`src/rtl/ahbl_cmd_master.sv`:
```
// ahbl_cmd_master: turns a valid/ready command stream into pipelined AHB-Lite single transfers.
// Slot A drives the address phase, slot D the data phase; both advance together on HREADY.
module ahbl_cmd_master (
  input  logic        HCLK,
  input  logic        HRESETn,
  input  logic        cmd_valid,
  output logic        cmd_ready,
  input  logic [31:0] cmd_addr,
  input  logic        cmd_write,
  input  logic [2:0]  cmd_size,
  input  logic [31:0] cmd_wdata,
  output logic        rsp_valid,
  output logic [31:0] rsp_rdata,
  output logic        rsp_err,
  output logic        busy,
  output logic [31:0] HADDR,
  output logic [1:0]  HTRANS,
  output logic        HWRITE,
  output logic [2:0]  HSIZE,
  output logic [31:0] HWDATA,
  input  logic        HREADY,
  input  logic [31:0] HRDATA
);
  logic        r_a_valid, r_a_err, r_d_valid, r_d_err, r_d_write;
  logic [1:0]  r_d_size, r_d_addr;
  logic [31:0] r_a_wdata;
  logic        w_illegal;
  logic [31:0] w_wdata, w_rdata;
  logic [7:0]  w_byte;
  logic [15:0] w_half;
  assign cmd_ready = HREADY;
  assign busy      = r_a_valid | r_d_valid;
  assign w_illegal = (cmd_size > 3'd2) | (cmd_size == 3'd1 & cmd_addr[0]) |
                     (cmd_size == 3'd2 & |cmd_addr[1:0]);
  assign w_wdata   = cmd_size == 3'd0 ? {4{cmd_wdata[7:0]}} :
                     cmd_size == 3'd1 ? {2{cmd_wdata[15:0]}} : cmd_wdata;
  assign w_byte    = HRDATA[{r_d_addr, 3'b000} +: 8];
  assign w_half    = r_d_addr[1] ? HRDATA[31:16] : HRDATA[15:0];
  assign w_rdata   = (r_d_write | r_d_err) ? 32'd0 :
                     r_d_size == 2'd0 ? {24'd0, w_byte} :
                     r_d_size == 2'd1 ? {16'd0, w_half} : HRDATA;
  // The A slot's address/size/write live directly in the HADDR/HSIZE/HWRITE registers.
  always_ff @(posedge HCLK or negedge HRESETn) begin
    if (!HRESETn) begin
      r_a_valid <= 1'b0;
      r_a_err   <= 1'b0;
      r_a_wdata <= '0;
      r_d_valid <= 1'b0;
      r_d_err   <= 1'b0;
      r_d_write <= 1'b0;
      r_d_size  <= '0;
      r_d_addr  <= '0;
      HADDR     <= '0;
      HTRANS    <= 2'b00;
      HWRITE    <= 1'b0;
      HSIZE     <= '0;
      HWDATA    <= '0;
      rsp_valid <= 1'b0;
      rsp_rdata <= '0;
      rsp_err   <= 1'b0;
    end else if (HREADY) begin
      r_d_valid <= r_a_valid;
      r_d_err   <= r_a_err;
      r_d_write <= HWRITE;
      r_d_size  <= HSIZE[1:0];
      r_d_addr  <= HADDR[1:0];
      HWDATA    <= r_a_wdata;
      rsp_valid <= r_d_valid;
      if (r_d_valid) begin
        rsp_err   <= r_d_err;
        rsp_rdata <= w_rdata;
      end
      r_a_valid <= cmd_valid;
      HWRITE    <= cmd_valid & cmd_write;
      HTRANS    <= (cmd_valid & ~w_illegal) ? 2'b10 : 2'b00;
      if (cmd_valid) begin
        r_a_err   <= w_illegal;
        HADDR     <= cmd_addr;
        HSIZE     <= cmd_size;
        r_a_wdata <= w_wdata;
      end
    end else begin
      rsp_valid <= 1'b0;
    end
  end
endmodule
```
`config.mk`:
```
export PLATFORM = asap7
export DESIGN_NAME = ahbl_cmd_master
export DESIGN_NICKNAME = d
export VERILOG_FILES = /design/src/rtl/ahbl_cmd_master.sv
export SDC_FILE = /design/constraint.sdc
export NUM_CORES = 1
export LEC_CHECK = 0
export ABC_AREA = 1
export BUFFER_PORTS_ARGS = -buffer_cell BUFx2_ASAP7_75t_R
export CORE_ASPECT_RATIO = 1.1
export CORE_UTILIZATION = 45
export CORNER = TC
export CTS_BUF_LIST = BUFx4_ASAP7_75t_R BUFx8_ASAP7_75t_R BUFx16f_ASAP7_75t_R
export DETAILED_ROUTE_END_ITERATION = 16
export GPL_TIMING_DRIVEN = 0
export PLACE_DENSITY = 0.78
export SYNTH_ARGS = -nofsm -noshare
export SYNTH_HDL_FRONTEND = slang
export SYNTH_SLANG_ARGS = --single-unit
export TNS_END_PERCENT = 50
```
`constraint.sdc`:
```
# times in ps, capacitances in fF
create_clock -name HCLK -period 200 [get_ports HCLK]
set_input_delay 0 -clock HCLK [delete_from_list [all_inputs] [get_ports HCLK]]
set_output_delay 0 -clock HCLK [all_outputs]
set_load 5 [all_outputs]
```
==> results of run 1 <==
## path summary, 6_finish.rpt
check / startpoint / endpoint / slack (ps)
min in group asynchronous: HRESETn / HWDATA[12]$_DFFE_PN0P_ / 10
max in group asynchronous: HRESETn / HADDR[21]$_DFFE_PN0P_ / 36
setup reg to reg: r_d_valid$_DFFE_PN0P_ / rsp_rdata[6]$_DFFE_PN0P_ / -25
setup / recovery: r_d_valid$_DFFE_PN0P_ / rsp_rdata[6]$_DFFE_PN0P_ / -25
hold / removal: HRDATA[17] / rsp_rdata[17]$_DFFE_PN0P_ / 6
hold reg to reg: rsp_rdata[25]$_DFFE_PN0P_ / rsp_rdata[25]$_DFFE_PN0P_ / 57
## Yosys cell counts (all sizes together)
cell         n  area, um2
NAND2       65       5.92
AND2        18       1.57
OA21        25       2.55
AOI22       17       2.48
NOR2        67       5.92
INV        154       6.90
OAI21       33       3.85
NOR3         1      0.292
AND3        32       2.92
TIEHI        1     0.0437
NAND3        1      0.292
DFFASRHQN  144       54.6
TIELO        1     0.0437
BUF         46       4.17
OA22         1      0.146
AO21       106       9.27
AO22         1      0.131
AOI21       26       3.03
OAI22       24       3.50
## stage by stage
step	utilization [%]	TNS, ps	worst slack (ps)	cell area [um2]
5_1_grt	80.1	-2547	-32.2	187
6_report	80.1	-1677	-25.2	187
2_1_floorplan	-	-274	-15.7	114
4_1_cts	71.4	-1271	-22.5	167
3_3_place_gp	56.7	-7638	-56.2	133
3_5_place_dp	57.1	-655	-28.8	134
## power by group
| part | switching [W] | internal [W] | total (W) |
|---|---|---|---|
| sequential | 0.0000673 | 0.000789 | 0.000856 |
| clock | 0.000454 | 0.000622 | 0.00108 |
| combinational | 0.000576 | 0.000508 | 0.00108 |
## final cells by class
type                       instances  area share (%)
sequential                       144            29.1
clock inverter                    14            1.16
multi-input combinational        417            22.4
tap                              118            1.84
buffer                            46            2.35
clock buffer                      18            2.85
timing repair buffer             796            33.1
inverter                         154            3.80
tie                              145            3.38
## critical path, cell delays in order (launching register included)
cell	delay, ps
DFFASRHQNx1_ASAP7_75t_R	64
BUFx3_ASAP7_75t_R	29
NOR2x2_ASAP7_75t_R	12
AND3x4_ASAP7_75t_R	27
BUFx12f_ASAP7_75t_R	21
BUFx12f_ASAP7_75t_R	19
OAI21x1_ASAP7_75t_R	11
OAI21x1_ASAP7_75t_R	15
## sequential cells by signal, indices dropped and copies added, names as in the netlist, 2 cells and up
| name | flops |
|---|---|
| HADDR | 32 |
| HWDATA | 32 |
| r_a_wdata | 32 |
| rsp_rdata | 32 |
| HSIZE | 3 |
| r_d_addr | 2 |
| r_d_size | 2 |
## metal layers
| metal | vias to the layer above | wire length (um) | share of wire [%] | global-route usage, % |
|---|---|---|---|---|
| M7 | - | 0 | 0 | 0 |
| M6 | 0 | 0 | 0 | 0 |
| M5 | 0 | 228 | 5.2 | 2.72 |
| M4 | 233 | 630 | 14 | 4.14 |
| M3 | 1418 | 2350 | 54 | 27.8 |
| M2 | 6298 | 1140 | 26 | 25.5 |
| M1 | 4177 | - | - | - |
## cells in the final DEF (no fill, tap or decap), types with 3 or more instances in the layout
cell / instances
AND2x2_ASAP7_75t_R: 16
AND3x1_ASAP7_75t_R: 31
AO21x1_ASAP7_75t_R: 106
AOI21x1_ASAP7_75t_R: 26
AOI22x1_ASAP7_75t_R: 17
BUFx12f_ASAP7_75t_R: 4
BUFx16f_ASAP7_75t_R: 16
BUFx2_ASAP7_75t_R: 655
BUFx3_ASAP7_75t_R: 165
BUFx4_ASAP7_75t_R: 3
BUFx6f_ASAP7_75t_R: 13
DFFASRHQNx1_ASAP7_75t_R: 144
INVx1_ASAP7_75t_R: 143
INVx2_ASAP7_75t_R: 8
INVx3_ASAP7_75t_R: 3
INVx5_ASAP7_75t_R: 3
INVx6_ASAP7_75t_R: 4
NAND2x1_ASAP7_75t_R: 61
NAND2x2_ASAP7_75t_R: 4
NOR2x1_ASAP7_75t_R: 65
OA21x2_ASAP7_75t_R: 25
OAI21x1_ASAP7_75t_R: 33
OAI22x1_ASAP7_75t_R: 24
TIEHIx1_ASAP7_75t_R: 144
## cell families (layout without fill, tap and decap cells)
family / count (synthesis) / in the layout / synth area share, %
AO/OA/AOI/OAI: 233 / 233 / 23.2
buffers and inverters: 200 / 1028 / 10.3
flip-flops: 144 / 144 / 50.7
AND/OR/NAND/NOR: 184 / 184 / 15.7
other: 2 / 145 / 0.0813
## what timing repair did
| item | CTS | global route |
|---|---|---|
| gates cloned | 2 | 0 |
| hold buffers | 264 | 260 |
| setup buffers | 45 | 15 |
| hold endpoints to repair | 284 | 102 |
| endpoints found under the setup margin | 137 | 138 |
| pin swaps | 9 | 3 |
| gates resized for setup | 131 | 4 |
==> results.md, run 1 <==
- RSZ-0062 raised after global routing: true
- Routed vias: 12100
- Post-Syn Instances: 763
- Iteration count of the initial detailed-routing pass: 4
- Total count of max-transition violations in the final report: 0
- Count of cells along the worst register-to-register path: 7
- Design Power: 0.00302 W
- Number of placement rows: 59
- Total of flip-flops plus latches after synthesis: 144
- Worst max-slew margin expressed relative to the limit: 35.4%
- Inserted Diodes: 0
- Share of cells above drive strength 1: 54.1%
- Peak VDD IR: 8550 uV
- CTS tree: done
- Clock latency reported for the late side of the worst-skew pair: 108 ps
- Clock tree buffer depth: 2
- Violated checks: negative setup slack
- Critical path data arrival time: 308 ps
- Root buffer cell: BUFx4_ASAP7_75t_R
- Critical Path Sink Type: flip-flop
- GRT Resource Usage Total: 12.4%
- Port bufs: 208
- Data required time of the worst path: 283 ps
- Maximum number of pins on one net before global-route repair: 57
- Number of distinct library cells after synthesis: 29
- Number of sinks handled by clock tree synthesis: 144
- Crit Path Class: flip-flop to flip-flop
- Combined area of all synthesized cells: 108 um2
- DP HPWL: 1930 um
- Via count of the first global-routing pass: 9548
- Setup skew after layout: 7.41 ps
- Final-report hold violation count: 0
- PwrDens: 16100 nW/um2
- Number of remaining DRC errors: 0
- Min Hold Slack: 5.62 ps
- # placed instances: 1234
- Number of filler cells placed in the layout: 693
- Total clock buffers created by CTS: 17
- Reported leakage power: 152 nW
- WL per Instance: 2.35 um
- Final period util: 113%
- Total core area: 234 um2
- Final setup fails: 136
- Run status: finished, violations left
- Htree depth: 4
- Max FO, Critical Path: 5
- Clock transition at path regs: 15 ps
- Total congestion overflow: 0
- Multi-input gate area in the final layout: 42.0 um2
- Avg Synthesized Cell Area: 0.141 um2
- Tightest Hold Check Type: input pin to flip-flop
- Final net count: 1825
- Die Footprint: 305 um2
- Chip Width: 16.7 um
- Startpoint type of the worst setup path: flip-flop
- Setup ws final: -25.2 ps
- Placer's final routability congestion estimate: 0.578
- Die extent in y: 18.2 um
- Time the final worst path needs with I/O delays and setup: 225 ps
- Instance count along the most critical hold path: 8
- Wire length of the first global-routing pass: 4820 um
- Number of max-cap violations: 0
- Post-DR vias/cell: 6.55
- Transition time at the pin with the least slew margin: 207 ps
- Final routed wirelength across all metal layers: 4350 um
- Final standard cell count with taps included and fillers excluded: 1852
- Area taken by flip-flops and latches: 54.6 um2
- Timing-limited maximum frequency: 4440 MHz
- Effective utilization at floorplan: 46.0%
- Antenna violation net count after detailed routing: 0
- Initial drt markers: 329
- Number of warnings printed during yosys synthesis: 1
- Proportion of synthesized chip area in sequential cells: 50.7%
- I/O pin total: 210
- Synthesis-to-layout area growth: 74.1%
Power figures use the tool's default switching activity.
==> inputs of run 2 (changes only) <==
- CORE_UTILIZATION: 45 -> 30
- PLACE_DENSITY: 0.78 -> 0.58
==> run 2 against run 1 <==
  * The flow still finishes with violations (negative setup slack)
  * Largest power group unchanged
  * Critical endpoint is now rsp_rdata[30]$_DFFE_PN0P_
  * Critical path depth stayed put
  * Clock skew is 1.2 ps higher
  * Core utilization is 26 points lower
  * Highest routed layer unchanged
  * Fmax is 1.1% higher
  * Critical path type unchanged
  * Power is 2.5% lower
  * Via count is 8.5% lower
  * Global-route usage is 3.6 points lower
==> results.md, run 2 (synthesized netlist as in run 1, its figures left out) <==
- DP HPWL: 2150 um (+11%)
- Inserted Diodes: 0 (unchanged)
- Htree depth: 4 (unchanged)
- Die extent in y: 21.9 um (+20%)
- Detailed-routed wire length on M4: 363 um (-42%)
- CTS tree: done
- Leading cell type in the layout, fill and taps excluded: BUFx2_ASAP7_75t_R
- Setup ws final: -22.7 ps (+2.44 ps)
- Clock tree buffer depth: 2 (unchanged)
- Total core area: 354 um2 (+51%)
- Worst flop-to-flop path endpoint: rsp_rdata[30]$_DFFE_PN0P_
- Initial drt markers: 125 (-62%)
- Most frequent cells in the layout: BUFx2_ASAP7_75t_R, BUFx3_ASAP7_75t_R, DFFASRHQNx1_ASAP7_75t_R, TIEHIx1_ASAP7_75t_R, INVx1_ASAP7_75t_R
- Clock latency reported for the late side of the worst-skew pair: 109 ps (about the same)
- Multi-input gate area in the final layout: 42.1 um2 (+0.14%)
- Violated checks: negative setup slack
- Number of sinks handled by clock tree synthesis: 144 (unchanged)
- PwrDens: 15500 nW/um2 (-3.9%)
- Placer's final routability congestion estimate: 0.560 (-3.2%)
- Startpoint type of the worst setup path: flip-flop
- Data required time of the worst path: 284 ps (about the same)
- Reported leakage power: 155 nW (+2.2%)
- Total clock buffers created by CTS: 17 (unchanged)
- Run status: finished, violations left
- WL per Instance: 1.92 um (-18%)
- Worst max-slew margin expressed relative to the limit: 49.6% (+14 points)
- Setup skew after layout: 8.63 ps (+1.22 ps)
- Maximum number of pins on one net before global-route repair: 54 (-5.3%)
- Final net count: 1860 (+1.9%)
- Post-Route Setup TNS: -1401 ps (+276 ps)
- Via count of the first global-routing pass: 9263 (-3.0%)
- Number of max-cap violations: 0 (unchanged)
- Share of cells above drive strength 1: 55.1% (+1.1 points)
- Total congestion overflow: 0 (unchanged)
- Number of filler cells placed in the layout: 1642 (+140%)
- Design Power: 0.00294 W (-2.5%)
- Clock transition at path regs: 14 ps (about the same)
- DRT M2 WL: 1240 um (+9.1%)
- Synthesis-to-layout area growth: 76.7%
- Final-report hold violation count: 0 (unchanged)
- Placement-stage worst setup slack: -31.9 ps (-3.06 ps)
- Min Hold Slack: 1.27 ps (-4.35 ps)
- FF-to-FF setup slack: -23 ps (+2 ps)
- Crit Path Class: flip-flop to flip-flop
- Final period util: 111% (-1.2 points)
- Area taken by flip-flops and latches: 54.6 um2 (unchanged)
- Number of placement rows: 73 (+24%)
- Port bufs: 208 (unchanged)
- Critical Path Sink Type: flip-flop
- Effective utilization at floorplan: 30.4% (-16 points)
- FF-to-FF Start: r_d_valid$_DFFE_PN0P_
- Final routed wirelength across all metal layers: 3670 um (-16%)
- Wire length of the first global-routing pass: 4870 um (+1.2%)
- Routed vias: 11100 (-8.5%)
- Timing-limited maximum frequency: 4490 MHz (+1.1%)
- Count of cells along the worst register-to-register path: 7 (unchanged)
- Final setup fails: 135 (-0.74%)
- Critical path data arrival time: 307 ps (-2 ps)
- Root buffer cell: BUFx4_ASAP7_75t_R
- Final core utilization: 53.7% (-26 points)
- Iteration count of the initial detailed-routing pass: 4 (unchanged)
- Chip Width: 20.1 um (+20%)
- Antenna violation net count after detailed routing: 0 (unchanged)
- Time the final worst path needs with I/O delays and setup: 223 ps (-2.44 ps)
- Peak VDD IR: 7600 uV (-11%)
- M3 wire length: 1920 um (-18%)
- Post-DR vias/cell: 5.80 (-11%)
- Transition time at the pin with the least slew margin: 161 ps (-45.3 ps)
- Tightest Hold Check Type: input pin to asynchronous set/reset pin
- I/O pin total: 210 (unchanged)
- Die Footprint: 439 um2 (+44%)
- Max FO, Critical Path: 7 (+2)
- Number of remaining DRC errors: 0 (unchanged)
- Total count of max-transition violations in the final report: 0 (unchanged)
- RSZ-0062 raised after global routing: true
- GRT Resource Usage Total: 8.77% (-3.6 points)
## run 2: changes by cell type in the layout (fill, tap and decap cells not counted), sizes merged
cell     delta
BUF        +35
CKINVDC     -3
INV         +2
## run 2: metal layers
layer | track usage (%) | share of wire [%]
M5 | 2.50 | 3.8
M3 | 18.0 | 52
M6 | 0 | 0
M2 | 18.9 | 34
M4 | 3.54 | 9.9
M7 | 0 | 0
## run 2: power breakdown
| group | internal (W) | switching (W) | leakage (nW) |
|---|---|---|---|
| sequential | 0.000790 | 0.0000573 | 24.1 |
| clock | 0.000613 | 0.000408 | 9.80 |
| combinational | 0.000523 | 0.000549 | 122 |
## run 2: worst max path at each step
stage                               start                        end  depth (start not counted)
detailed placement  r_d_valid$_DFFE_PN0P_  rsp_rdata[23]$_DFFE_PN0P_                          6
global placement                  HRESETn  rsp_rdata[26]$_DFFE_PN0P_                          1
CTS                 r_a_valid$_DFFE_PN0P_                       busy                          2
floorplan           r_d_valid$_DFFE_PN0P_  rsp_rdata[21]$_DFFE_PN0P_                          6
finish              r_d_valid$_DFFE_PN0P_  rsp_rdata[30]$_DFFE_PN0P_                          7
global route        r_d_valid$_DFFE_PN0P_  rsp_rdata[29]$_DFFE_PN0P_                          7
## run 2: metrics by stage
step	cells	area, um2
2_1_floorplan	906	114
3_5_place_dp	1262	134
5_1_grt	1914	190
6_report	1914	190
3_3_place_gp	1260	134
4_1_cts	1615	168
## run 2: repair_timing
| item | CTS | global route |
|---|---|---|
| setup endpoints to repair | 137 | 137 |
| hold buffers | 271 | 283 |
| pin swaps | 8 | 2 |
| cloned | 5 | 0 |
| setup buffers | 46 | 16 |
| endpoints found under the hold margin | 249 | 140 |
| resized for setup | 146 | 3 |
## run 2: area by class of cell
cell class,instances,share of cell area (%)
repair buffers,831,34.0
flip-flops and latches,144,28.7
multi-input cells,417,22.1
inverters,154,3.80
tie cells,145,3.34
clock buffers,18,2.84
plain buffers,46,2.35
well taps,146,2.24
clock inverters,13,0.575
## run 2: critical path, cell delays in order (launching register included)
cell                     delay [ps]
DFFASRHQNx1_ASAP7_75t_R          64
BUFx3_ASAP7_75t_R                28
NOR2x2_ASAP7_75t_R               11
AND3x4_ASAP7_75t_R               30
BUFx12f_ASAP7_75t_R              23
INVx11_ASAP7_75t_R                9
BUFx12f_ASAP7_75t_R              19
OAI22x1_ASAP7_75t_R              13
==> inputs of run 3 (changes only) <==
- CELL_PAD_IN_SITES_DETAIL_PLACEMENT: unset -> 0
- CELL_PAD_IN_SITES_GLOBAL_PLACEMENT: unset -> 1
- CTS_BUF_LIST: BUFx4_ASAP7_75t_R BUFx8_ASAP7_75t_R BUFx16f_ASAP7_75t_R -> BUFx4_ASAP7_75t_R
- PLACE_DENSITY: 0.58 -> 0.7
==> run 3 against run 2 <==
  * Combinational power down 12%
  * Sequential share of layout area up 3.0 points
  * Largest power group unchanged
  * Flip-flop and latch count unchanged
  * Worst setup slack better by 7.5 ps
  * The flow still finishes with violations (negative setup slack)
  * Die area unchanged
  * Critical path depth down 4
  * Largest cell class is now registers
  * Power down 21%
==> results.md, run 3 (synthesized netlist as in run 1, its figures left out) <==
- Run status: finished, violations left
- Violated checks: negative setup slack
- Worst path top cell family by delay: flip-flops
- Critical Path Sink Type: output pin
- GRT Resource Usage Total: 8.49% (-0.29 points)
- Most frequent cells in the layout: BUFx2_ASAP7_75t_R, DFFASRHQNx1_ASAP7_75t_R, TIEHIx1_ASAP7_75t_R, INVx1_ASAP7_75t_R, AO21x1_ASAP7_75t_R
- Clock transition at path regs: 27 ps (+13 ps)
- Routed vias: 9871 (-11%)
- # placed instances: 1262 (unchanged)
- Synthesis-to-layout area growth: 60.1%
- Htree depth: 4 (unchanged)
- Timing-limited maximum frequency: 4650 MHz (+3.5%)
- Count of cells along the worst register-to-register path: 6 (-1)
- FF-to-FF setup slack: -10 ps (+13 ps)
- Number of remaining DRC errors: 0 (unchanged)
- Fraction of M4 tracks used by global routing: 2.83% (-0.70 points)
- Worst path bufs/invs: 2 (-2)
- Total congestion overflow: 0 (unchanged)
- Total count of max-transition violations in the final report: 0 (unchanged)
- Total clock buffers created by CTS: 17 (unchanged)
- Total core area: 354 um2 (unchanged)
- Final period util: 108% (-3.8 points)
- Critical path data arrival time: 215 ps (-92 ps)
- Ordered cell list for the critical path: BUFx3, NAND2x1, BUFx3
- WL per Instance: 1.85 um (-3.4%)
- Antenna violation net count after detailed routing: 0 (unchanged)
- Cell type of the slowest stage on the worst timing path: DFFASRHQNx1_ASAP7_75t_R
- Root buffer cell: BUFx4_ASAP7_75t_R
- Instance count along the most critical hold path: 7
- Worst Hold Path EP: r_a_wdata[25]$_DFFE_PN0P_
- Final setup fails: 33 (-76%)
- Peak VDD IR: 4770 uV (-37%)
- Crit path largest cell delay: 70 ps (+6 ps)
- RSZ-0062 raised after global routing: true
- Leading cell type in the layout, fill and taps excluded: BUFx2_ASAP7_75t_R
- Final routed wirelength across all metal layers: 3200 um (-13%)
- Die Footprint: 439 um2 (unchanged)
- Transition time at the pin with the least slew margin: 220 ps (+58.3 ps)
- Post-Route Setup TNS: -240 ps (+1161 ps)
- Share of cells above drive strength 1: 49.7% (-5.5 points)
- M2 usage: 17.8% (-1.1 points)
- Final net count: 1677 (-9.8%)
- Time the final worst path needs with I/O delays and setup: 215 ps (-7.51 ps)
- Number of placement rows: 73 (unchanged)
- Clock tree buffer depth: 2 (unchanged)
- Via count of the first global-routing pass: 9020 (-2.6%)
- Worst max-slew margin expressed relative to the limit: 31.4% (-18 points)
- Iteration count of the initial detailed-routing pass: 4 (unchanged)
- Effective utilization at floorplan: 30.4% (unchanged)
- FF-to-FF Start: r_d_valid$_DFFE_PN0P_
- Design Power: 0.00233 W (-21%)
- Reported leakage power: 131 nW (-16%)
- Worst flop-to-flop path endpoint: rsp_rdata[6]$_DFFE_PN0P_
- Chip Width: 20.1 um (unchanged)
- Port bufs: 208 (unchanged)
- Clock latency reported for the late side of the worst-skew pair: 81 ps (-28 ps)
- Number of max-cap violations: 0 (unchanged)
- Final-report hold violation count: 0 (unchanged)
- Data required time of the worst path: 200 ps (-84 ps)
- Number of sinks handled by clock tree synthesis: 144 (unchanged)
- Tightest Hold Check Type: input pin to flip-flop
- DP HPWL: 2170 um (+1.2%)
- Startpoint type of the worst setup path: flip-flop
- Crit Path Class: flip-flop to output pin
- I/O pin total: 210 (unchanged)
- Initial drt markers: 184 (+47%)
- Maximum number of pins on one net before global-route repair: 53 (-1.9%)
- Wire length of the first global-routing pass: 4710 um (-3.3%)
- Cell with the most instances on the worst path: BUFx3_ASAP7_75t_R
- Setup ws final: -15.2 ps (+7.51 ps)
- Inserted Diodes: 0 (unchanged)
- Setup skew after layout: 6.82 ps (-1.81 ps)
- Final standard cell count with taps included and fillers excluded: 1731 (-9.6%)
- Post-DR vias/cell: 5.70 (-1.7%)
- M3 routing resource usage after global routing: 18.3% (+0.38 points)
- Placer's final routability congestion estimate: 0.554 (-1.1%)
- HP Start: cmd_wdata[9]
- Final core utilization: 48.6% (-5.1 points)
- Max FO, Critical Path: 3 (-4)
- Most utilized layer in the global route result: M3
- PwrDens: 13600 nW/um2 (-12%)
- CTS tree: done
- Launching element of the worst setup path: r_d_valid$_DFFE_PN0P_
- Die extent in y: 21.9 um (unchanged)
-- run 3: worst register-to-register path, stage delays in order (launching register included) --
cell	delay [ps]
DFFASRHQNx1_ASAP7_75t_R	70
NOR2x1_ASAP7_75t_R	21
AND3x4_ASAP7_75t_R	30
BUFx12f_ASAP7_75t_R	22
BUFx12f_ASAP7_75t_R	23
OAI21x1_ASAP7_75t_R	13
OAI21x1_ASAP7_75t_R	13
-- run 3: power breakdown --
group | switching (W) | leakage [nW] | internal [W] | total (W)
registers | 0.0000586 | 24.1 | 0.000783 | 0.000842
clock network | 0.000357 | 3.64 | 0.000191 | 0.000548
logic | 0.000511 | 103 | 0.000433 | 0.000944
total | 0.000927 | 131 | 0.00141 | 0.00233
-- run 3: worst max path at each step --
| stage | slack (ps) | end | cells past startpoint |
|---|---|---|---|
| detailed placement | -33 | rsp_rdata[29]$_DFFE_PN0P_ | 6 |
| CTS | -22 | busy | 3 |
| global placement | -86 | rsp_valid$_DFF_PN0_ | 1 |
| finish | -15 | busy | 3 |
| floorplan | -16 | rsp_rdata[21]$_DFFE_PN0P_ | 6 |
| global route | -31 | busy | 3 |
-- run 3: layout make-up --
class | count | area (um2)
clock inverters | 14 | 1.75
well taps | 146 | 4.26
repair buffers | 648 | 50.0
multi-input cells | 417 | 42.0
fillers | 1829 | 182
tie cells | 145 | 6.34
clock buffers | 17 | 1.74
flip-flops and latches | 144 | 54.6
inverters | 154 | 7.12
plain buffers | 46 | 4.48
-- run 3: metal layers --
layer	wire (um)	vias up	share of wire (%)
M1	-	3880	-
M2	1150	5343	36
M3	1700	526	53
M4	251	122	7.8
M5	103	0	3.2
M6	0	0	0
M7	0	-	0
-- run 3: timing repair --
action / CTS / global route
gates resized for setup: 28 / 51
gates cloned: 3 / 0
hold buffers: 265 / 148
hold endpoints to repair: 171 / 83
pin swaps: 11 / 0
setup endpoints to repair: 37 / 77
setup buffers: 13 / 9
-- run 3: through the flow --
stage	cell area [um2]	setup WS (ps)	hold WS, ps
after floorplan	114	-15.7	-21.2
after global placement	134	-85.5	23.6
after detailed placement	134	-32.7	23.7
after CTS	160	-22.4	-52.5
after global routing	172	-30.8	0.0684
final	172	-15.2	5.82
